The PDK used here is ASAP7 with modified .lib files: the timing, capacitance and power values were changed, while the .lef, .gds and wire RC files are unchanged. All results below are for the modified .lib, and differ from what the original PDK gives.

<file path="src/rtl/shk_merge.sv">
// shk_merge: eight shake initiators (s_shk_0..7) share one shake responder
// (m_shk_0). A round-robin arbiter grants one initiator at a time; its request
// is forwarded to the master port and the reply is routed back only to it.
//
// Handshake: an initiator holds wvalid high with smosi/dmosi stable until it
// samples wready = 1; the transfer completes on the cycle where wvalid and
// wready are both 1, and smiso/dmiso are valid on that same cycle.
//
// Ports:
//   i_sys_clk, i_sys_rst          clock, asynchronous active-high reset
//   s_shk_n_wvalid/smosi/dmosi    request from initiator n (n = 0..7)
//   s_shk_n_wready/smiso/dmiso    completion and response to initiator n
//   m_shk_0_wvalid/smosi/dmosi    merged request to the responder
//   m_shk_0_wready/smiso/dmiso    reply from the responder
//   o_grant_id                    index of the current or last granted initiator
//   o_timeout                     one-cycle pulse, high in the DONE cycle that
//                                 follows a forced (timed-out) completion
//   o_dbg_state                   FSM state (0 IDLE, 1 BUSY, 2 DONE)
module shk_merge #(
  parameter int WD_SHK_SYNC = 16,
  parameter int WD_SHK_DLAY = 15,
  parameter int TIMEOUT_CYC = 1023
) (
  input  logic                   i_sys_clk,
  input  logic                   i_sys_rst,
  input  logic                   s_shk_0_wvalid,
  input  logic [WD_SHK_SYNC-1:0] s_shk_0_smosi,
  input  logic [WD_SHK_DLAY-1:0] s_shk_0_dmosi,
  output logic                   s_shk_0_wready,
  output logic [WD_SHK_SYNC-1:0] s_shk_0_smiso,
  output logic [WD_SHK_DLAY-1:0] s_shk_0_dmiso,
  input  logic                   s_shk_1_wvalid,
  input  logic [WD_SHK_SYNC-1:0] s_shk_1_smosi,
  input  logic [WD_SHK_DLAY-1:0] s_shk_1_dmosi,
  output logic                   s_shk_1_wready,
  output logic [WD_SHK_SYNC-1:0] s_shk_1_smiso,
  output logic [WD_SHK_DLAY-1:0] s_shk_1_dmiso,
  input  logic                   s_shk_2_wvalid,
  input  logic [WD_SHK_SYNC-1:0] s_shk_2_smosi,
  input  logic [WD_SHK_DLAY-1:0] s_shk_2_dmosi,
  output logic                   s_shk_2_wready,
  output logic [WD_SHK_SYNC-1:0] s_shk_2_smiso,
  output logic [WD_SHK_DLAY-1:0] s_shk_2_dmiso,
  input  logic                   s_shk_3_wvalid,
  input  logic [WD_SHK_SYNC-1:0] s_shk_3_smosi,
  input  logic [WD_SHK_DLAY-1:0] s_shk_3_dmosi,
  output logic                   s_shk_3_wready,
  output logic [WD_SHK_SYNC-1:0] s_shk_3_smiso,
  output logic [WD_SHK_DLAY-1:0] s_shk_3_dmiso,
  input  logic                   s_shk_4_wvalid,
  input  logic [WD_SHK_SYNC-1:0] s_shk_4_smosi,
  input  logic [WD_SHK_DLAY-1:0] s_shk_4_dmosi,
  output logic                   s_shk_4_wready,
  output logic [WD_SHK_SYNC-1:0] s_shk_4_smiso,
  output logic [WD_SHK_DLAY-1:0] s_shk_4_dmiso,
  input  logic                   s_shk_5_wvalid,
  input  logic [WD_SHK_SYNC-1:0] s_shk_5_smosi,
  input  logic [WD_SHK_DLAY-1:0] s_shk_5_dmosi,
  output logic                   s_shk_5_wready,
  output logic [WD_SHK_SYNC-1:0] s_shk_5_smiso,
  output logic [WD_SHK_DLAY-1:0] s_shk_5_dmiso,
  input  logic                   s_shk_6_wvalid,
  input  logic [WD_SHK_SYNC-1:0] s_shk_6_smosi,
  input  logic [WD_SHK_DLAY-1:0] s_shk_6_dmosi,
  output logic                   s_shk_6_wready,
  output logic [WD_SHK_SYNC-1:0] s_shk_6_smiso,
  output logic [WD_SHK_DLAY-1:0] s_shk_6_dmiso,
  input  logic                   s_shk_7_wvalid,
  input  logic [WD_SHK_SYNC-1:0] s_shk_7_smosi,
  input  logic [WD_SHK_DLAY-1:0] s_shk_7_dmosi,
  output logic                   s_shk_7_wready,
  output logic [WD_SHK_SYNC-1:0] s_shk_7_smiso,
  output logic [WD_SHK_DLAY-1:0] s_shk_7_dmiso,
  output logic                   m_shk_0_wvalid,
  output logic [WD_SHK_SYNC-1:0] m_shk_0_smosi,
  output logic [WD_SHK_DLAY-1:0] m_shk_0_dmosi,
  input  logic                   m_shk_0_wready,
  input  logic [WD_SHK_SYNC-1:0] m_shk_0_smiso,
  input  logic [WD_SHK_DLAY-1:0] m_shk_0_dmiso,
  output logic [2:0]             o_grant_id,
  output logic                   o_timeout,
  output logic [1:0]             o_dbg_state
);

  typedef enum logic [1:0] {
    ST_IDLE = 2'd0,
    ST_BUSY = 2'd1,
    ST_DONE = 2'd2
  } state_t;

  localparam logic [15:0] TCNT_LAST = 16'(TIMEOUT_CYC - 1);

  // Per-initiator views as arrays so the arbiter and router can index by grant.
  logic [7:0]             s_wvalid;
  logic [WD_SHK_SYNC-1:0] s_smosi [8];
  logic [WD_SHK_DLAY-1:0] s_dmosi [8];
  logic [7:0]             s_wready;
  logic [WD_SHK_SYNC-1:0] s_smiso [8];
  logic [WD_SHK_DLAY-1:0] s_dmiso [8];

  assign s_wvalid = {s_shk_7_wvalid, s_shk_6_wvalid, s_shk_5_wvalid, s_shk_4_wvalid,
                     s_shk_3_wvalid, s_shk_2_wvalid, s_shk_1_wvalid, s_shk_0_wvalid};
  assign s_smosi[0] = s_shk_0_smosi;
  assign s_smosi[1] = s_shk_1_smosi;
  assign s_smosi[2] = s_shk_2_smosi;
  assign s_smosi[3] = s_shk_3_smosi;
  assign s_smosi[4] = s_shk_4_smosi;
  assign s_smosi[5] = s_shk_5_smosi;
  assign s_smosi[6] = s_shk_6_smosi;
  assign s_smosi[7] = s_shk_7_smosi;
  assign s_dmosi[0] = s_shk_0_dmosi;
  assign s_dmosi[1] = s_shk_1_dmosi;
  assign s_dmosi[2] = s_shk_2_dmosi;
  assign s_dmosi[3] = s_shk_3_dmosi;
  assign s_dmosi[4] = s_shk_4_dmosi;
  assign s_dmosi[5] = s_shk_5_dmosi;
  assign s_dmosi[6] = s_shk_6_dmosi;
  assign s_dmosi[7] = s_shk_7_dmosi;

  state_t      state_q, state_d;
  logic [2:0]  grant_q, grant_d;
  logic [2:0]  last_q, last_d;
  logic [15:0] tcnt_q, tcnt_d;
  logic        timeout_q, timeout_d;

  // Round-robin pick: first requester at last+1, last+2, ... wrapping mod 8,
  // so the previous winner is considered last.
  logic [2:0] pick;
  logic [2:0] idx;
  logic       req_any;

  always_comb begin
    pick    = last_q;
    idx     = last_q;
    req_any = 1'b0;
    for (int i = 1; i <= 8; i++) begin
      idx = last_q + 3'(i);
      if (!req_any && s_wvalid[idx]) begin
        pick    = idx;
        req_any = 1'b1;
      end
    end
  end

  logic busy;
  logic g_wvalid;
  logic at_limit;
  logic timeout_hit;
  logic complete;

  // At the timeout cycle the master request is withdrawn, so the responder
  // cannot complete concurrently with the forced completion.
  always_comb begin
    busy        = (state_q == ST_BUSY);
    g_wvalid    = s_wvalid[grant_q];
    at_limit    = busy && (tcnt_q == TCNT_LAST);
    timeout_hit = at_limit && g_wvalid;
    complete    = busy && g_wvalid && !at_limit && m_shk_0_wready;
  end

  always_comb begin
    m_shk_0_wvalid = busy && g_wvalid && !at_limit;
    m_shk_0_smosi  = busy ? s_smosi[grant_q] : '0;
    m_shk_0_dmosi  = busy ? s_dmosi[grant_q] : '0;
  end

  always_comb begin
    for (int n = 0; n < 8; n++) begin
      s_wready[n] = 1'b0;
      s_smiso[n]  = '0;
      s_dmiso[n]  = '0;
    end
    if (busy) begin
      s_wready[grant_q] = complete || timeout_hit;
      s_smiso[grant_q]  = timeout_hit ? '1 : m_shk_0_smiso;
      s_dmiso[grant_q]  = timeout_hit ? '0 : m_shk_0_dmiso;
    end
  end

  assign s_shk_0_wready = s_wready[0];
  assign s_shk_1_wready = s_wready[1];
  assign s_shk_2_wready = s_wready[2];
  assign s_shk_3_wready = s_wready[3];
  assign s_shk_4_wready = s_wready[4];
  assign s_shk_5_wready = s_wready[5];
  assign s_shk_6_wready = s_wready[6];
  assign s_shk_7_wready = s_wready[7];
  assign s_shk_0_smiso  = s_smiso[0];
  assign s_shk_1_smiso  = s_smiso[1];
  assign s_shk_2_smiso  = s_smiso[2];
  assign s_shk_3_smiso  = s_smiso[3];
  assign s_shk_4_smiso  = s_smiso[4];
  assign s_shk_5_smiso  = s_smiso[5];
  assign s_shk_6_smiso  = s_smiso[6];
  assign s_shk_7_smiso  = s_smiso[7];
  assign s_shk_0_dmiso  = s_dmiso[0];
  assign s_shk_1_dmiso  = s_dmiso[1];
  assign s_shk_2_dmiso  = s_dmiso[2];
  assign s_shk_3_dmiso  = s_dmiso[3];
  assign s_shk_4_dmiso  = s_dmiso[4];
  assign s_shk_5_dmiso  = s_dmiso[5];
  assign s_shk_6_dmiso  = s_dmiso[6];
  assign s_shk_7_dmiso  = s_dmiso[7];

  always_comb begin
    state_d   = state_q;
    grant_d   = grant_q;
    last_d    = last_q;
    tcnt_d    = tcnt_q;
    timeout_d = 1'b0;
    case (state_q)
      ST_IDLE: begin
        if (req_any) begin
          grant_d = pick;
          last_d  = pick;
          tcnt_d  = '0;
          state_d = ST_BUSY;
        end
      end
      ST_BUSY: begin
        if (complete) begin
          state_d = ST_DONE;
        end else if (!g_wvalid) begin
          // Initiator withdrew: abandon without completing it.
          state_d = ST_IDLE;
        end else if (timeout_hit) begin
          state_d   = ST_DONE;
          timeout_d = 1'b1;
        end else begin
          tcnt_d = tcnt_q + 16'd1;
        end
      end
      ST_DONE: state_d = ST_IDLE;
      default: state_d = ST_IDLE;
    endcase
  end

  always_ff @(posedge i_sys_clk or posedge i_sys_rst) begin
    if (i_sys_rst) begin
      state_q   <= ST_IDLE;
      grant_q   <= 3'd0;
      last_q    <= 3'd7;
      tcnt_q    <= 16'd0;
      timeout_q <= 1'b0;
    end else begin
      state_q   <= state_d;
      grant_q   <= grant_d;
      last_q    <= last_d;
      tcnt_q    <= tcnt_d;
      timeout_q <= timeout_d;
    end
  end

  assign o_grant_id  = grant_q;
  assign o_timeout   = timeout_q;
  assign o_dbg_state = state_q;

endmodule

</file>
<file path="config.mk">
export PLATFORM = asap7
export DESIGN_NAME = shk_merge
export DESIGN_NICKNAME = d
export VERILOG_FILES = /design/src/rtl/shk_merge.sv
export SDC_FILE = /design/constraint.sdc
export NUM_CORES = 1
export LEC_CHECK = 0
export BC_NLDM_LIB_FILES = /design/modified/asap7sc7p5t_AO_RVT_FF_nldm_211120.lib /design/modified/asap7sc7p5t_INVBUF_RVT_FF_nldm_220122.lib /design/modified/asap7sc7p5t_OA_RVT_FF_nldm_211120.lib /design/modified/asap7sc7p5t_SIMPLE_RVT_FF_nldm_211120.lib /design/modified/asap7sc7p5t_SEQ_RVT_FF_nldm_220123.lib
export BUFFER_PORTS_ARGS = -buffer_cell BUFx2_ASAP7_75t_R
export CAP_MARGIN = 0
export CORE_AREA = 1 1 18.8 19
export CORNER = BC
export CTS_CLUSTER_SIZE = 12
export DETAILED_ROUTE_END_ITERATION = 8
export DIE_AREA = 0 0 19.8 20
export HOLD_SLACK_MARGIN = 6.0
export PLACE_DENSITY = 0.57
export SLEW_MARGIN = 20
export SYNTH_ARGS = -nofsm -noshare
export SYNTH_HDL_FRONTEND = slang
export SYNTH_SLANG_ARGS = --single-unit
</file>
<file path="constraint.sdc">
# times in ps, capacitances in fF
create_clock -name i_sys_clk -period 395 [get_ports i_sys_clk]
set_clock_uncertainty 15 [all_clocks]
set_input_delay 0 -clock i_sys_clk [delete_from_list [all_inputs] [get_ports i_sys_clk]]
set_output_delay 0 -clock i_sys_clk [all_outputs]
set_load 5 [all_outputs]
</file>
<file path="asap7_excerpts/config.mk">
# Some lines of asap7/config.mk
# A value set with ?= is a default, which the design's own settings replace.
export DONT_USE_CELLS          = *x1p*_ASAP7* *xp*_ASAP7*
export DONT_USE_CELLS          += SDF* ICG*
export MIN_ROUTING_LAYER       ?= M2
export MIN_CLK_ROUTING_LAYER   ?= M4
export MAX_ROUTING_LAYER       ?= M7
</file>
<file path="asap7_excerpts/tech.lef">
# Some lines of asap7/lef/asap7_tech_1x_201209.lef
LAYER M1
  TYPE ROUTING ;
  DIRECTION VERTICAL ;
  PITCH 0.036 ;
  WIDTH 0.018 ;
END M1
LAYER M2
  TYPE ROUTING ;
  DIRECTION HORIZONTAL ;
  WIDTH 0.018 ;
  PITCH 0.045 0.036 ;
END M2
LAYER M3
  TYPE ROUTING ;
  DIRECTION VERTICAL ;
  PITCH 0.036 ;
  WIDTH 0.018 ;
END M3
LAYER M4
  TYPE ROUTING ;
  DIRECTION HORIZONTAL ;
  PITCH 0.048 ;
  WIDTH 0.024 ;
END M4
LAYER M5
  TYPE ROUTING ;
  DIRECTION VERTICAL ;
  PITCH 0.048 ;
  WIDTH 0.024 ;
END M5
LAYER M6
  TYPE ROUTING ;
  DIRECTION HORIZONTAL ;
  PITCH 0.064 ;
  WIDTH 0.032 ;
END M6
LAYER M7
  TYPE ROUTING ;
  DIRECTION VERTICAL ;
  PITCH 0.064 ;
  WIDTH 0.032 ;
  TYPE ROUTING ;
  DIRECTION VERTICAL ;
END M7
# Some lines of asap7/lef/asap7sc7p5t_28_R_1x_220121a.lef
SITE asap7sc7p5t
  CLASS CORE ;
  SIZE 0.054 BY 0.270 ;
END asap7sc7p5t
</file>
<file path="asap7_excerpts/setRC.tcl">
# Some lines of asap7/setRC.tcl
# kohm/um and fF/um, for estimates until the routed wires are extracted.
set_layer_rc -layer M2 -resistance 4.62311E-02 -capacitance 1.84542E-01
set_layer_rc -layer M3 -resistance 3.63251E-02 -capacitance 1.53955E-01
set_layer_rc -layer M4 -resistance 2.03083E-02 -capacitance 1.89434E-01
set_layer_rc -layer M5 -resistance 1.93005E-02 -capacitance 1.71593E-01
set_layer_rc -layer M6 -resistance 1.18619E-02 -capacitance 1.76146E-01
set_layer_rc -layer M7 -resistance 1.25311E-02 -capacitance 1.47030E-01
set_wire_rc -signal -resistance 3.23151E-02 -capacitance 1.73323E-01
set_wire_rc -clock -resistance 5.13971E-02 -capacitance 1.44549E-01
</file>
<file path="asap7_excerpts/modified/cells.lib">
/* modified .lib: these are not the original PDK's values */
/* Excerpt of the modified library that the flow read. It holds, for a selection of cell families,
   the type with the most total area after synthesis (run 1). Some cells of the worst setup path
   after synthesis (run 1) are included. Some of that path's arcs have their delay table, with only
   the index points near the path's slews and loads. Of an arc's conditions, only those that set its
   delay on the path are kept. The other tables are samples, cut to their first index points. All
   files have the units and conditions of the first. Other cells, attributes and tables are omitted.
   */
/* /design/modified/asap7sc7p5t_AO_RVT_FF_nldm_211120.lib (modified) */
library (asap7sc7p5t_AO_RVT_FF_nldm_211120) {
  delay_model : table_lookup;
  capacitive_load_unit (1,ff);
  leakage_power_unit : "1pW";
  time_unit : "1ps";
  voltage_unit : "1V";
  nom_voltage : 0.77;
  lu_table_template (delay_template_7x7_x1) {
    variable_1 : input_net_transition;
    variable_2 : total_output_net_capacitance;
  }
  power_lut_template (power_template_7x7_x1) {
    variable_1 : input_transition_time;
    variable_2 : total_output_net_capacitance;
  }
  cell (AO21x1_ASAP7_75t_R) {
    area : 0.08748;
    pin (Y) {
      direction : output;
      function : "(A1 * A2) + (B)";
      timing () {
        related_pin : "A1";
        timing_sense : positive_unate;
        timing_type : combinational;
        cell_fall (delay_template_7x7_x1) {
          index_1 ("10, 20, 40");
          index_2 ("0.72, 1.44");
          values ( \
            "16.5371, 18.8289", \
            "19.5572, 21.8678", \
            "23.976, 26.3386" \
          );
        }
      }
    }
    pin (A1) {
      direction : input;
      capacitance : 0.582808;
    }
    pin (A2) {
      direction : input;
      capacitance : 0.596123;
    }
    pin (B) {
      direction : input;
      capacitance : 0.596395;
    }
  }
  cell (AO221x1_ASAP7_75t_R) {
    area : 0.1458;
    leakage_power () {
      value : 45.0278;
    }
    pin (Y) {
      direction : output;
      function : "(A1 * A2) + (B1 * B2) + (C)";
      internal_power () {
        related_pin : "C";
        when : "(!A1 * !A2 * !B1 * !B2)";
        rise_power (power_template_7x7_x1) {
          index_1 ("5, 10");
          index_2 ("0.72, 1.44, 2.88");
          values ( \
            "0.105292, 0.10951, 0.114196", \
            "0.102203, 0.106224, 0.109911" \
          );
        }
      }
    }
    pin (A1) {
      direction : input;
      capacitance : 0.492934;
    }
    pin (A2) {
      direction : input;
      capacitance : 0.460799;
    }
    pin (B1) {
      direction : input;
      capacitance : 0.536209;
    }
    pin (B2) {
      direction : input;
      capacitance : 0.505331;
    }
    pin (C) {
      direction : input;
      capacitance : 0.502347;
    }
  }
}
/* /design/modified/asap7sc7p5t_INVBUF_RVT_FF_nldm_220122.lib (modified) */
library (asap7sc7p5t_INVBUF_RVT_FF_nldm_211120) {
  lu_table_template (delay_template_7x7_x1) {
    variable_1 : input_net_transition;
    variable_2 : total_output_net_capacitance;
  }
  cell (BUFx12f_ASAP7_75t_R) {
    area : 0.26244;
    pin (Y) {
      direction : output;
      function : "A";
      timing () {
        related_pin : "A";
        timing_sense : positive_unate;
        timing_type : combinational;
        cell_fall (delay_template_7x7_x1) {
          index_1 ("10, 20, 40");
          index_2 ("5.76, 11.52, 23.04, 46.08");
          values ( \
            "14.409, 16.2271, 19.2813, 24.6687", \
            "17.5393, 19.3715, 22.4437, 27.8458", \
            "22.0733, 23.9994, 27.1733, 32.6695" \
          );
        }
      }
    }
    pin (A) {
      direction : input;
      capacitance : 2.57573;
    }
  }
  cell (BUFx2_ASAP7_75t_R) {
    area : 0.0729;
    leakage_power () {
      value : 53.0569;
    }
    pin (Y) {
      direction : output;
      function : "A";
    }
    pin (A) {
      direction : input;
      capacitance : 0.571272;
    }
  }
  cell (INVx1_ASAP7_75t_R) {
    area : 0.04374;
    leakage_power () {
      value : 16.6343;
    }
    pin (Y) {
      direction : output;
      function : "!A";
      timing () {
        related_pin : "A";
        timing_sense : negative_unate;
        timing_type : combinational;
        cell_rise (delay_template_7x7_x1) {
          index_1 ("5, 10, 20");
          index_2 ("0.72, 1.44");
          values ( \
            "8.03097, 11.0846", \
            "10.3164, 13.685", \
            "13.5507, 18.0252" \
          );
        }
      }
    }
    pin (A) {
      direction : input;
      capacitance : 0.731576;
    }
  }
}
/* /design/modified/asap7sc7p5t_OA_RVT_FF_nldm_211120.lib (modified) */
library (asap7sc7p5t_OA_RVT_FF_nldm_211120) {
  lu_table_template (delay_template_7x7_x1) {
    variable_1 : input_net_transition;
    variable_2 : total_output_net_capacitance;
  }
  cell (OA211x2_ASAP7_75t_R) {
    area : 0.11664;
    pin (Y) {
      direction : output;
      function : "(A1 * B * C) + (A2 * B * C)";
      timing () {
        related_pin : "C";
        timing_sense : positive_unate;
        timing_type : combinational;
        when : "(A1 * A2 * B)";
        cell_fall (delay_template_7x7_x1) {
          index_1 ("5, 10");
          index_2 ("1.44, 2.88");
          values ( \
            "42.6156, 47.1755", \
            "45.0128, 49.5936" \
          );
        }
      }
    }
    pin (A1) {
      direction : input;
      capacitance : 0.611518;
    }
    pin (A2) {
      direction : input;
      capacitance : 0.644573;
    }
    pin (B) {
      direction : input;
      capacitance : 0.493829;
    }
    pin (C) {
      direction : input;
      capacitance : 0.505405;
    }
  }
  cell (OA21x2_ASAP7_75t_R) {
    area : 0.10206;
    leakage_power () {
      value : 63.9322;
    }
    pin (Y) {
      direction : output;
      function : "(A1 * B) + (A2 * B)";
    }
    pin (A1) {
      direction : input;
      capacitance : 0.698743;
    }
    pin (A2) {
      direction : input;
      capacitance : 0.732794;
    }
    pin (B) {
      direction : input;
      capacitance : 0.719043;
    }
  }
}
/* /design/modified/asap7sc7p5t_SIMPLE_RVT_FF_nldm_211120.lib (modified) */
library (asap7sc7p5t_SIMPLE_RVT_FF_nldm_250407) {
  lu_table_template (delay_template_7x7) {
    variable_1 : input_net_transition;
    variable_2 : total_output_net_capacitance;
  }
  power_lut_template (power_template_7x7) {
    variable_1 : input_transition_time;
    variable_2 : total_output_net_capacitance;
  }
  cell (AND2x2_ASAP7_75t_R) {
    area : 0.08748;
    cell_leakage_power : 90.4756;
    leakage_power () {
      value : 90.4756;
    }
    pin (Y) {
      direction : output;
      function : "(A * B)";
      internal_power () {
        related_pin : "B";
        rise_power (power_template_7x7) {
          index_1 ("5, 10");
          index_2 ("1.44, 2.88");
          values ( \
            "0.554375, 0.572888", \
            "0.545992, 0.562174" \
          );
        }
      }
    }
    pin (A) {
      direction : input;
      capacitance : 0.616424;
    }
    pin (B) {
      direction : input;
      capacitance : 0.628942;
    }
  }
  cell (AND5x1_ASAP7_75t_R) {
    area : 0.11664;
    pin (Y) {
      direction : output;
      function : "(A * B * C * D * E)";
      timing () {
        related_pin : "C";
        timing_sense : positive_unate;
        timing_type : combinational;
        cell_fall (delay_template_7x7) {
          index_1 ("40, 80, 160");
          index_2 ("5.76, 11.52");
          values ( \
            "36.911, 50.0627", \
            "44.127, 57.3297", \
            "54.2909, 67.5142" \
          );
        }
      }
    }
    pin (A) {
      direction : input;
      capacitance : 0.616701;
    }
    pin (B) {
      direction : input;
      capacitance : 0.567933;
    }
    pin (C) {
      direction : input;
      capacitance : 0.566392;
    }
    pin (D) {
      direction : input;
      capacitance : 0.566041;
    }
    pin (E) {
      direction : input;
      capacitance : 0.610841;
    }
  }
  cell (NAND2x1_ASAP7_75t_R) {
    area : 0.08748;
    cell_leakage_power : 63.5298;
    leakage_power () {
      value : 63.5298;
    }
    pin (Y) {
      direction : output;
      function : "(!A) + (!B)";
      timing () {
        related_pin : "A";
        timing_sense : negative_unate;
        timing_type : combinational;
        cell_rise (delay_template_7x7) {
          index_1 ("5, 10, 20");
          index_2 ("0.72, 1.44");
          values ( \
            "10.9345, 13.7577", \
            "13.2455, 16.0856", \
            "17.335, 20.7142" \
          );
        }
      }
    }
    pin (A) {
      direction : input;
      capacitance : 1.07898;
    }
    pin (B) {
      direction : input;
      capacitance : 1.08055;
    }
  }
  cell (NOR2x1_ASAP7_75t_R) {
    area : 0.08748;
    cell_leakage_power : 22.9365;
    leakage_power () {
      value : 22.9365;
    }
    pin (Y) {
      direction : output;
      function : "(!A * !B)";
      timing () {
        related_pin : "A";
        timing_sense : negative_unate;
        timing_type : combinational;
        cell_rise (delay_template_7x7) {
          index_1 ("5, 10");
          index_2 ("0.72, 1.44");
          values ( \
            "8.10003, 10.3552", \
            "9.55497, 11.8821" \
          );
        }
      }
    }
    pin (A) {
      direction : input;
      capacitance : 0.980496;
    }
    pin (B) {
      direction : input;
      capacitance : 0.993771;
    }
  }
  cell (OR2x2_ASAP7_75t_R) {
    area : 0.08748;
    cell_leakage_power : 87.5752;
    leakage_power () {
      value : 87.5752;
    }
    pin (Y) {
      direction : output;
      function : "(A) + (B)";
      timing () {
        related_pin : "A";
        timing_sense : positive_unate;
        timing_type : combinational;
        cell_rise (delay_template_7x7) {
          index_1 ("5, 10, 20");
          index_2 ("1.44, 2.88");
          values ( \
            "18.2831, 21.2979", \
            "20.2808, 23.2878", \
            "24.046, 27.0528" \
          );
        }
      }
    }
    pin (A) {
      direction : input;
      capacitance : 0.660237;
    }
    pin (B) {
      direction : input;
      capacitance : 0.657848;
    }
  }
  cell (TIEHIx1_ASAP7_75t_R) {
    area : 0.04374;
    cell_leakage_power : 0.441071;
    leakage_power () {
      value : 0.441071;
    }
    pin (H) {
      direction : output;
      function : "1";
    }
  }
  cell (XNOR2x2_ASAP7_75t_R) {
    area : 0.16038;
    cell_leakage_power : 112.686;
    leakage_power () {
      value : 112.686;
    }
    pin (Y) {
      direction : output;
      function : "(A * B) + (!A * !B)";
      timing () {
        related_pin : "A";
        timing_sense : non_unate;
        timing_type : combinational;
        cell_rise (delay_template_7x7) {
          index_1 ("5, 10");
          index_2 ("1.44, 2.88, 5.76");
          values ( \
            "31.1029, 34.504, 40.6103", \
            "32.8361, 36.2452, 42.3453" \
          );
        }
      }
    }
    pin (A) {
      direction : input;
      capacitance : 1.32033;
    }
    pin (B) {
      direction : input;
      capacitance : 1.23749;
    }
  }
}
/* /design/modified/asap7sc7p5t_SEQ_RVT_FF_nldm_220123.lib (modified) */
library (asap7sc7p5t_SEQ_RVT_FF_nldm_220123) {
  lu_table_template (delay_template_7x7) {
    variable_1 : input_net_transition;
    variable_2 : total_output_net_capacitance;
  }
  power_lut_template (passive_power_template_7x1) {
    variable_1 : input_transition_time;
  }
  cell (DFFASRHQNx1_ASAP7_75t_R) {
    area : 0.37908;
    leakage_power () {
      value : 141.097;
    }
    pin (QN) {
      direction : output;
      function : "IQN";
      timing () {
        related_pin : "CLK";
        timing_sense : non_unate;
        timing_type : rising_edge;
        cell_fall (delay_template_7x7) {
          index_1 ("5, 10");
          index_2 ("0.72, 1.44");
          values ( \
            "34.6963, 38.4187", \
            "36.1519, 39.879" \
          );
        }
      }
    }
    pin (CLK) {
      direction : input;
      capacitance : 0.437742;
      internal_power () {
        when : "(!D * !RESETN * !SETN * !QN)";
        rise_power (passive_power_template_7x1) {
          index_1 ("5, 10");
          values ( \
            "0.26091, 0.257135" \
          );
        }
      }
    }
    pin (D) {
      direction : input;
      capacitance : 0.542383;
    }
    pin (RESETN) {
      direction : input;
      capacitance : 0.698531;
    }
    pin (SETN) {
      direction : input;
      capacitance : 1.01308;
    }
    ff (IQN,IQNN) {
      clear : "!SETN";
      clocked_on : "CLK";
      next_state : "!D";
      preset : "!RESETN";
    }
  }
}
</file>
# results with the modified .lib
### Yosys cells after proc, flatten, opt, wreduce, memory -nomap -nowiden

Index checks and enable logic that the tools add are counted.

* $add $sub $neg: 8
* magnitude comparators: 12
* equal/unequal tests: 7
* muxes and demuxes: 67
* bitwise gates (word level): 4
* reduce and logical (&&, ||, !) cells: 28

Operator list (number)
* 16-bit two-way mux: 9
* 128-bit AND: 1
* 128-bit two-way mux: 1
* 120-bit AND: 1
* 120-bit two-way mux: 1
* 15-bit two-way mux: 5
* 16-bit binary-select mux with 3-bit select: 1
* 16-bit demux with 3-bit select: 1
* 15-bit binary-select mux with 3-bit select: 1
* 15-bit demux with 3-bit select: 1
* 3-bit by 4-bit < comparator with 1-bit output, second input constant: 9
* 16-bit one-hot mux with 2 select lines: 1
* 1-bit binary-select mux with 3-bit select: 9
* 3-bit two-way mux: 8
* 1-bit two-way mux: 22
* 16-bit by 1-bit adder with 16-bit output, second input constant: 1
* 16-bit by 10-bit equality test with 1-bit output, second input constant: 1
* 1-bit logical AND: 14
* 3-bit adder, second input constant: 4
* 8-bit AND: 1
* 1-bit logical NOT: 8
* 2-bit two-way mux: 4
* 8-bit two-way mux: 1
* 3-bit by 2-bit adder with 3-bit output, second input constant: 2
* 16 further kinds: 19

* register bits: 25
* bits of input ports: 290

### Longest topological paths before layout

Gate-level depths: netlist (run 1).

* word-level depth: 27
* gate-level depth with buffers: 12

### Least setup slack after synthesis (run 1)

OpenSTA, ideal clock, no wires.

* path type: register to register
* start point: register last_q[1]
* end point: register tcnt_q[4]
* setup time: 14.2 ps
* arrival: 300.8 ps
* data required time: 365.8 ps
* slack: 65.0 ps
* cell stages (with the launch flop): 13
* clock period less this slack: 330.0 ps
* cell sequence: DFFASRHQNx1 > BUFx6f > BUFx12f > BUFx12f > OAI21x1 > AOI211x1 > AND5x1 > OA211x2 > AO21x1 > BUFx6f > BUFx12f > OAI21x1 > OA21x2

* word-level cells in the longest chain between the ends: 27
* elaborated cells between the ends (all ways): 47

Ends and longest elaborated chain
* start, declared: RTL line 122 `logic [2:0] last_q, last_d;`
* start signal, assigned: RTL line 248 `last_q <= last_d;`
* 3-bit by 1-bit adder with 3-bit output: RTL line 137 `idx = last_q + 3'(i);`
* 1-bit binary-select mux with 3-bit select: RTL line 138 `if (!req_any && s_wvalid[idx]) begin`
* 1-bit two-way mux (implied by the code): RTL line 138
* 1-bit two-way mux: RTL line 138
* 1-bit logical NOT: RTL line 138
* 1-bit logical AND: RTL line 138
* 1-bit two-way mux: RTL line 138
* 1-bit logical NOT: RTL line 138
* [11 not listed]
* 1-bit logical NOT: RTL line 138
* 1-bit logical AND: RTL line 138
* 1-bit two-way mux: RTL line 138
* 1-bit logical NOT: RTL line 138
* 1-bit logical AND: RTL line 138
* 1-bit two-way mux (*): RTL line 138
* 2-bit != test (no source line) (*)
* 5-bit AND reduction (no source line) (*)
* end signal, assigned: RTL line 249 `tcnt_q <= tcnt_d;`
* end, declared: RTL line 123 `logic [15:0] tcnt_q, tcnt_d;`

Mark *: on every way between the ends. The rest lies on a longest branch, timed or not. The select of a mux whose other input is x is not followed.
A chain may end at the register's enable or synchronous reset.

### Worst setup path after layout (run 1)

* start point: register grant_q[0] (netlist: o_grant_id[0])
* end point: output s_shk_7_smiso[9]

* word-level cells in the longest chain between the ends: 7
* elaborated cells between the ends (all ways): 12

Ends and longest elaborated chain
* start, declared: RTL line 121 `logic [2:0] grant_q, grant_d;`
* start signal, assigned: RTL line 247 `grant_q <= grant_d;`
* 3-bit NOT with 4-bit output: RTL line 175 `s_smiso[grant_q] = timeout_hit ? '1 : m_shk_0_smiso;`
* 4-bit greater-or-equal comparator (implied by the code) or 4-bit by 1-bit < comparator with 1-bit output (tied branches): RTL line 175
* 1-bit logical AND (implied by the code): RTL line 175
* 16-bit two-way mux: RTL line 175
* 16-bit demux with 3-bit select: RTL line 175
* 128-bit AND (no source line) (*)
* 128-bit two-way mux (*): RTL line 173 `if (busy) begin`
* end, declared: RTL line 72 `output logic [WD_SHK_SYNC-1:0] s_shk_7_smiso,`

Marks and branches as above.

### Cells and area after synthesis (run 1), for the excerpt's cell types

Cells by type
* AND2x2: number 213, area 18.633 µm²
* DFFASRHQNx1: number 25, area 9.477 µm²
* AO221x1: number 64, area 9.331 µm²
* NOR2x1: number 100, area 8.748 µm²
* OA21x2: number 48, area 4.899 µm²
* BUFx2: number 64, area 4.666 µm²
* NAND2x1: number 29, area 2.537 µm²
* OR2x2: number 24, area 2.100 µm²
* AO21x1: number 19, area 1.662 µm²
* OA211x2: number 14, area 1.633 µm²
* INVx1: number 29, area 1.268 µm²
* XNOR2x2: number 6, area 0.962 µm²
* BUFx12f: number 3, area 0.787 µm²
* AND5x1: number 3, area 0.350 µm²
* TIEHIx1: number 1, area 0.044 µm²
* other types (25): number 169, area 19.289 µm²
* total: number 811, area 86.386 µm²

### Cell delays on the worst setup path before layout (run 1)

OpenSTA, ideal clock, no wires.

* path type: register to register
* clock arrival at the launching flip-flop: 0.0 ps

Arcs
* DFFASRHQNx1: pins CLK -> QN, edges rise -> fall, slew at the input 0.0 ps, load capacitance 1.32 fF, cell delay 36.3 ps, output arrival 36.3 ps
* BUFx6f: pins A -> Y, edges fall -> fall, slew at the input 17.3 ps, load capacitance 8.43 fF, cell delay 19.3 ps, output arrival 55.6 ps
* BUFx12f: pins A -> Y, edges fall -> fall, slew at the input 11.2 ps, load capacitance 13.10 fF, cell delay 17.0 ps, output arrival 72.6 ps
* BUFx12f: pins A -> Y, edges fall -> fall, slew at the input 10.6 ps, load capacitance 9.44 fF, cell delay 15.8 ps, output arrival 88.4 ps
* OAI21x1: pins A1 -> Y, edges fall -> rise, slew at the input 8.7 ps, load capacitance 1.77 fF, cell delay 18.0 ps, output arrival 106.4 ps
* AOI211x1: pins A2 -> Y, edges rise -> fall, slew at the input 27.0 ps, load capacitance 3.36 fF, cell delay 30.5 ps, output arrival 136.9 ps
* AND5x1: pins C -> Y, edges fall -> fall, slew at the input 43.9 ps, load capacitance 0.50 fF, cell delay 25.6 ps, output arrival 162.5 ps
* OA211x2: pins C -> Y, edges fall -> fall, slew at the input 5.8 ps, load capacitance 1.15 fF, cell delay 42.1 ps, output arrival 204.5 ps
* AO21x1: pins A1 -> Y, edges fall -> fall, slew at the input 16.5 ps, load capacitance 1.32 fF, cell delay 20.4 ps, output arrival 225.0 ps
* BUFx6f: pins A -> Y, edges fall -> fall, slew at the input 10.6 ps, load capacitance 11.12 fF, cell delay 18.5 ps, output arrival 243.4 ps
* BUFx12f: pins A -> Y, edges fall -> fall, slew at the input 13.4 ps, load capacitance 8.85 fF, cell delay 16.4 ps, output arrival 259.9 ps
* OAI21x1: pins A1 -> Y, edges fall -> rise, slew at the input 8.5 ps, load capacitance 0.72 fF, cell delay 13.6 ps, output arrival 273.5 ps
* OA21x2: pins B -> Y, edges rise -> rise, slew at the input 20.3 ps, load capacitance 0.54 fF, cell delay 27.3 ps, output arrival 300.8 ps

* arrival: 300.8 ps
* data required time: 365.8 ps
* slack: 65.0 ps

# results with the modified .lib
==> run metrics, run 1 <==
status=completed; Sw Share=0.580; FFs w/ async S/R, synth=1.00; Distinct cells, synth=40; grt ovf=0; Pre-antenna DRT Iters=6; Combinational Power Share=0.922; clock network power share=0.020; sequential share of power=0.058; Buffers on Ports=583; CTS buffer count=3; placed wire-length estimate=4120 um; cells after synthesis=811; Die Ht=20 um; Placed Instances=1501; Area growth syn-to-layout=55.0%; utilization after layout=0.423; TNS Setup=0 ps; Synth Cell Area=86.4 um2; Tmin final=390 ps; core area=317 um2; # nets final=1672; Rel. slew slack=0.690; CP Launch Type=register; total track usage=0.141; pwr dens=17900 nW/um2; Site Rows=66; fmax=2.56 GHz; max cap viols=0; Synth area leaders=AND2x2 22%, DFFASRHQNx1 11%, AO221x1 11%; fin cells=1513; Lkg Pwr=63.8 nW; Main synth FF type=DFFASRHQNx1; Internal Power=0.00101 W; Warnings, synthesis=1; H-tree Lvls=1; clock sink count=25; Initial DRC Count=294; routed vias=11200; first-pass GRT wire length=6720 um; n_diodes=0; Slew @ Worst Pin=99.1 ps; final hold vios=0; top cell type's share of synthesized area=0.216; Routed WL per cell=3.27 um; DR vias/cell=7.40; final instance area=134 um2; Die Width=19.8 um; CTS tree=done; Fillers=1853; Clk Latency, worst-skew pair=43 ps; XOR/XNOR share of the synthesized area=0.0149; crit end category=primary output; DRC=0; Worst-path clk slew=23 ps; share of cells above drive strength 1=0.694; Routed Antenna Nets=0; Worst Path Required=380 ps; post-synthesis sequential area ratio=0.110; Area after DPL=130 um2; Final Setup Violations=0; die area=396 um2; # IOs=584; final period utilization=0.988; Final Max Slew Viols=0; Starting Density=0.273; largest family of logic cells by synthesized area=simple AND/OR/NAND/NOR gates; RSZ-0062 raised after global routing=true; vias in the first global route=10100; largest area contributor in the netlist=AND2x2; routability cong.=0.630; net load switching power=0.00139 W; Max VDD drop=0.00425 V; Critical Path AT=375 ps; Yosys reg bits=25; largest net degree at the start of global routing=34; worst hold path type=input port to async pin; Root Buffer=BUFx4; post-synthesis area per instance=0.107 um2; adder-cell share of the synthesized area=0; Critical Path Fanout Max=33; final WL=4940 um; simple-gate area share of the yosys netlist=0.443; area fraction in compound gates after synthesis=0.343; clk buf depth=2; Crit Path Category=register to primary output
## final timing paths
kind,end,cells after the start,slack (ps),start
worst max-delay path,s_shk_7_smiso[9],9,5,o_grant_id[0]$_DFFE_PP0P_
worst min-delay path,o_dbg_state[0]$_DFFE_PP0P_,6,6,i_sys_rst
worst max register to register,tcnt_q[15]$_DFFE_PP0P_,10,16,last_q[0]$_DFFE_PP1P_
worst min register to register,tcnt_q[7]$_DFFE_PP0P_,1,30,tcnt_q[7]$_DFFE_PP0P_
max in group asynchronous,last_q[0]$_DFFE_PP1P_,6,326,i_sys_rst
min in group i_sys_clk,o_dbg_state[1]$_DFFE_PP0P_,5,16,m_shk_0_wready
## power groups by stage
| stage | clock network [W] | logic [W] | registers [W] |
|---|---|---|---|
| 2_1_floorplan | 0 | 0.00177 | 0.000121 |
| 3_3_place_gp | 0 | 0.00218 | 0.000142 |
| 3_5_place_dp | 0 | 0.00218 | 0.000143 |
| 4_1_cts | 0.0000471 | 0.00219 | 0.000141 |
| 5_1_grt | 0.0000495 | 0.00229 | 0.000142 |
| 6_report | 0.0000479 | 0.00222 | 0.000139 |
## cell usage after synthesis (all sizes together), types with 16 or more instances
cell,instances
NOR2,100
BUF,73
INV,34
NAND2,31
AO32,48
OR2,24
OA21,48
AO221,64
OR3,16
DFFASRHQN,25
AND3,16
AND2,213
AO21,20
## critical path, stage by stage, from the launching register on
cell and delay [ps]:
DFFASRHQNx1 48, BUFx10 27, NAND2x2 20, OA21x2 28, OA222x2 48, AOI21x1 14, BUFx10 25, OR2x6 47
AND2x2 19, BUFx2 20
## cell type report
cell class / count / area [um2] / share of cell area
Tie cell: 25 / 1.09 / 0.00817
Clock buffer: 3 / 0.306 / 0.00229
Clock inverter: 1 / 0.0729 / 0.000544
Timing Repair Buffer: 615 / 45.7 / 0.341
Sequential cell: 25 / 9.48 / 0.0708
Tap cell: 132 / 3.85 / 0.0287
Multi-Input combinational cell: 678 / 71.8 / 0.536
Inverter: 34 / 1.60 / 0.0120
## logic make-up (layout without fill, tap and decap cells)
logic type,after synthesis,in the layout
xor gates and xnor gates,8,8
AOI/OAI and AO/OA,241,241
DFF,25,25
and+or+nand+nor,429,429
buffers and inverters,107,653
other,1,25
## flip-flops by register name (all words and copies together), names as in the netlist
name,count
last_q,3
o_dbg_state,2
o_grant_id,3
o_timeout,1
tcnt_q,16
## metal layers
metal | up-vias | wire length (um) | global-route usage
M7 | - | 0 | 0
M6 | 0 | 0 | 0
M5 | 0 | 325 | 0.0517
M4 | 286 | 958 | 0.0977
M3 | 1178 | 2070 | 0.257
M2 | 5697 | 1600 | 0.289
M1 | 4039 | - | -
## cell usage in the layout (no fill, tap or decap), types with 10 or more instances in the layout
cell	count
AND2x2	210
AND3x1	15
AND4x1	13
AO21x1	19
AO221x1	64
AO22x1	15
AO32x1	48
BUFx2	588
BUFx3	21
DFFASRHQNx1	25
INVx1	28
NAND2x1	28
NOR2x1	85
NOR2x2	15
OA211x2	14
OA21x2	48
OAI21x1	15
OR2x6	16
OR3x1	15
OR4x1	10
TIEHIx1	25
## timing repair
item                       CTS  global route
hold endpoints to repair    26             0
setup endpoints to repair  162           254
gates resized for setup     15            33
setup buffers                0             3
hold buffers                 5             0
pin swaps                    0             5
## through the flow
stage	hold WS, ps	total power (W)	worst slack (ps)
finish	6.33	0.00240	4.86
global route	8.53	0.00248	-4.92
CTS	6.27	0.00238	-13.9
detailed placement	15.5	0.00232	27.4
global placement	15.2	0.00232	27.2
floorplan	2.80	0.00189	65.0
No activity file was read; power rests on OpenSTA's default activity.
==> run 2, diff against run 1 <==
--- a/config.mk
+++ b/config.mk
@@ -5,16 +5,17 @@
 export SDC_FILE = /design/constraint.sdc
 export NUM_CORES = 1
 export LEC_CHECK = 0
+export ABC_AREA = 1
 export BC_NLDM_LIB_FILES = /design/modified/asap7sc7p5t_AO_RVT_FF_nldm_211120.lib /design/modified/asap7sc7p5t_INVBUF_RVT_FF_nldm_220122.lib /design/modified/asap7sc7p5t_OA_RVT_FF_nldm_211120.lib /design/modified/asap7sc7p5t_SIMPLE_RVT_FF_nldm_211120.lib /design/modified/asap7sc7p5t_SEQ_RVT_FF_nldm_220123.lib
 export BUFFER_PORTS_ARGS = -buffer_cell BUFx2_ASAP7_75t_R
 export CAP_MARGIN = 0
-export CORE_AREA = 1 1 18.8 19
+export CORE_AREA = 1 1 19.3 19.5
 export CORNER = BC
 export CTS_CLUSTER_SIZE = 12
 export DETAILED_ROUTE_END_ITERATION = 8
-export DIE_AREA = 0 0 19.8 20
+export DIE_AREA = 0 0 20.3 20.5
 export HOLD_SLACK_MARGIN = 6.0
-export PLACE_DENSITY = 0.57
+export PLACE_DENSITY = 0.56
 export SLEW_MARGIN = 20
 export SYNTH_ARGS = -nofsm -noshare
 export SYNTH_HDL_FRONTEND = slang
==> constraint.sdc (replaced) <==
# times in ps, capacitances in fF
create_clock -name i_sys_clk -period 420 [get_ports i_sys_clk]
set_clock_uncertainty 15 [all_clocks]
set_input_delay 0 -clock i_sys_clk [delete_from_list [all_inputs] [get_ports i_sys_clk]]
set_output_delay 0 -clock i_sys_clk [all_outputs]
set_load 5 [all_outputs]
# results with the modified .lib
==> run 2 against run 1 <==
Synthesized cell count rose by 8.6%. Die area rose by 5.1%. Flip-flop and latch count did not move. Clock power fell by 4%. Hold slack improved by 2.0 ps. Cell area rose by 0.77%. Highest routed layer is now M7. Critical endpoint is now s_shk_1_dmiso[0]. Sequential share of layout area fell by 0.054 points. Clock-buffer cell count did not move. Largest cell class unchanged. Wire length fell by 2.3%. Largest power group unchanged.
==> run metrics, run 2 <==
status=completed; Rel. slew slack=0.628 (-0.0627); Fillers=1885 (+1.7%); count leader, synth=NOR2x1; final instance area=135 um2 (+0.77%); crit path launch=o_grant_id[1]$_DFFE_PP0P_; Post-CTS Repair Setup Buffers=0 (unchanged); worst hold path type=input port to async pin; Final Setup Violations=0 (unchanged); largest area contributor in the netlist=NOR2x1; fin cells=1573 (+4.0%); uppermost layer routed=M7; # nets final=1728 (+3.3%); Synth area leaders=NOR2x1 20%, AND3x1 14%, DFFASRHQNx1 10%; Crit path largest cell delay=58 ps (+10 ps); Tmin final=416 ps; crit path cell chain=NOR2x1, AND2x2, NAND2x1, AND4x1, AOI21x1, INVx4, BUFx6f, AND3x1, BUFx2; max FFs per register=16 (unchanged); Area growth syn-to-layout=48.3%; routability cong.=0.627 (-0.48%); routed wire length on M4=911 um (-4.9%); CTS buffer count=3 (unchanged); CTS tree=done; placed wire-length estimate=4040 um (-2.1%); Routed WL per cell=3.07 um (-6.0%); routed vias=11400 (+1.6%); core area=335 um2 (+5.8%); H-tree Lvls=1 (unchanged); cells after synthesis=881 (+8.6%); share of cells above drive strength 1=0.510 (-0.184); fmax=2.40 GHz; list of most frequent post-synthesis cells=206 x NOR2x1, 149 x AND3x1, 65 x BUFx2; FFs w/ async S/R, synth=1.00 (unchanged); Die Width=20.3 um (+2.5%); vias in the first global route=10000 (-1.4%); largest net degree at the start of global routing=41 (+21%); Main synth FF type=DFFASRHQNx1; Root Buffer=BUFx4; worst reg2reg path endpoint=o_grant_id[1]$_DFFE_PP0P_; Worst-path clk slew=21 ps (-2 ps); Max VDD drop=0.00494 V (+16%); Critical Path Fanout Max=38 (+15%); RSZ-0062 raised after global routing=true; Crit Path Category=register to primary output; final hold vios=0 (unchanged); Worst Path Required=405 ps (+25 ps); DRC=0 (unchanged); post-synthesis sequential area ratio=0.104 (-0.00555); Hold Slack=8.29 ps (+1.96 ps); Placed Instances=1561 (+4.0%); Site Rows=68 (+3.0%); Buffers on Ports=583 (unchanged); die area=416 um2 (+5.1%); commonest non-fill, non-tap cell in the layout=BUFx2; Critical Path AT=401 ps (+26 ps); DR vias/cell=7.23 (-2.3%); crit end category=primary output; Clk Latency, worst-skew pair=43 ps (about the same); CP Launch Type=register; Reg-to-Reg Start=last_q[0]$_DFFE_PP1P_; Yosys reg bits=25 (unchanged); Die Ht=20.5 um (+2.5%); Distinct cells, synth=33 (-18%); max cap viols=0 (unchanged); Warnings, synthesis=1 (unchanged); # IOs=584 (unchanged); clk buf depth=2 (unchanged); clock sink count=25 (unchanged); first-pass GRT wire length=6620 um (-1.5%); PnR worst setup slack=4.06 ps (-0.795 ps); pre-CTS WS=35.1 ps (+7.78 ps); M2 Wirelength=1570 um (-1.7%); total track usage=0.132 (-0.00867); slowest cell on the critical path=DFFASRHQNx1; Starting Density=0.272 (-0.00133); R2R setup slack=33 ps (+17 ps); Reg2Reg Depth=11 (+1); M3 wire length=1930 um (-6.3%); Reg with most FFs=tcnt_q; multi-input logic area=71.4 um2 (-0.57%); final period utilization=0.990; Pre-antenna DRT Iters=4 (-2); Lkg Pwr=54.1 nW (-15%); FF+latch area=9.48 um2 (unchanged); Initial DRC Count=253 (-14%); most frequent cells in the layout=591 x BUFx2, 206 x NOR2x1, 149 x AND3x1; final WL=4830 um (-2.3%); n_diodes=0 (unchanged); post-synthesis area per instance=0.103 um2 (-3.0%); pwr dens=18000 nW/um2 (+0.12%); Slew @ Worst Pin=119 ps (+20.1 ps); grt ovf=0 (unchanged); Area after DPL=134 um2 (+3.1%); Final Max Slew Viols=0 (unchanged); Routed Antenna Nets=0 (unchanged); Synth Cell Area=91.0 um2 (+5.3%); top cell type's share of synthesized area=0.198 (-0.0177)
-- run 2: final cells by class --
type,instances,area share
sequential,25,0.0702
inverter,65,0.0225
timing repair buffer,617,0.338
multi-input combinational,701,0.529
clock inverter,1,0.000540
tie,25,0.00810
tap,136,0.0294
clock buffer,3,0.00227
-- run 2: logic make-up (layout without fill, tap and decap cells) --
family                    count (synthesis)  count (layout)  synth area share
DFF                                      25              25             0.104
other                                     1              25          0.000481
buffers and inverters                   154             686             0.111
AOI/OAI and AO/OA                       240             240             0.322
xor gates and xnor gates                  9               9            0.0159
and+or+nand+nor                         452             452             0.446
-- run 2: stage by stage --
| stage | utilization | power, W | TNS [ps] |
|---|---|---|---|
| detailed placement | 0.400 | 0.00238 | 0 |
| floorplan | - | 0.00193 | 0 |
| global placement | 0.400 | 0.00238 | 0 |
| finish | 0.403 | 0.00242 | 0 |
| global route | 0.403 | 0.00251 | -610 |
| CTS | 0.403 | 0.00243 | 0 |
-- run 2: worst max-delay path by stage --
stage                                  endpoint  cells after the start
after floorplan           tcnt_q[2]$_DFFE_PP0P_                     13
after global placement        s_shk_6_smiso[12]                      7
after detailed placement  last_q[1]$_DFFE_PP1P_                     11
after CTS                      s_shk_4_dmiso[2]                      9
after global routing           s_shk_6_smiso[3]                      9
final                          s_shk_1_dmiso[0]                      9
-- run 2: where the power goes --
| group | internal [W] | leakage, nW | switching, W | total (W) |
|---|---|---|---|---|
| clock | 0.0000165 | 0.164 | 0.0000296 | 0.0000460 |
| sequential | 0.0000754 | 1.95 | 0.0000414 | 0.000117 |
| combinational | 0.000838 | 52.0 | 0.00142 | 0.00226 |
-- run 2: worst max-delay path: cells and delay by family, from the launching register on --
kind / cells / cell delay (ps)
buffers and inverters: 3 / 93
AND/OR/NAND/NOR: 5 / 156
AO/OA/AOI/OAI: 1 / 24
flip-flops: 1 / 58
-- run 2: metal layers --
layer	vias up	GRT usage
M7	-	0
M4	336	0.0932
M2	5716	0.265
M1	4186	-
M5	12	0.0604
M3	1123	0.236
M6	2	0
-- run 2: repair_timing --
action | CTS | global route
hold buffers | 8 | 0
resized for setup | 2 | 2
setup endpoints to repair | 32 | 169
hold endpoints to repair | 29 | 0
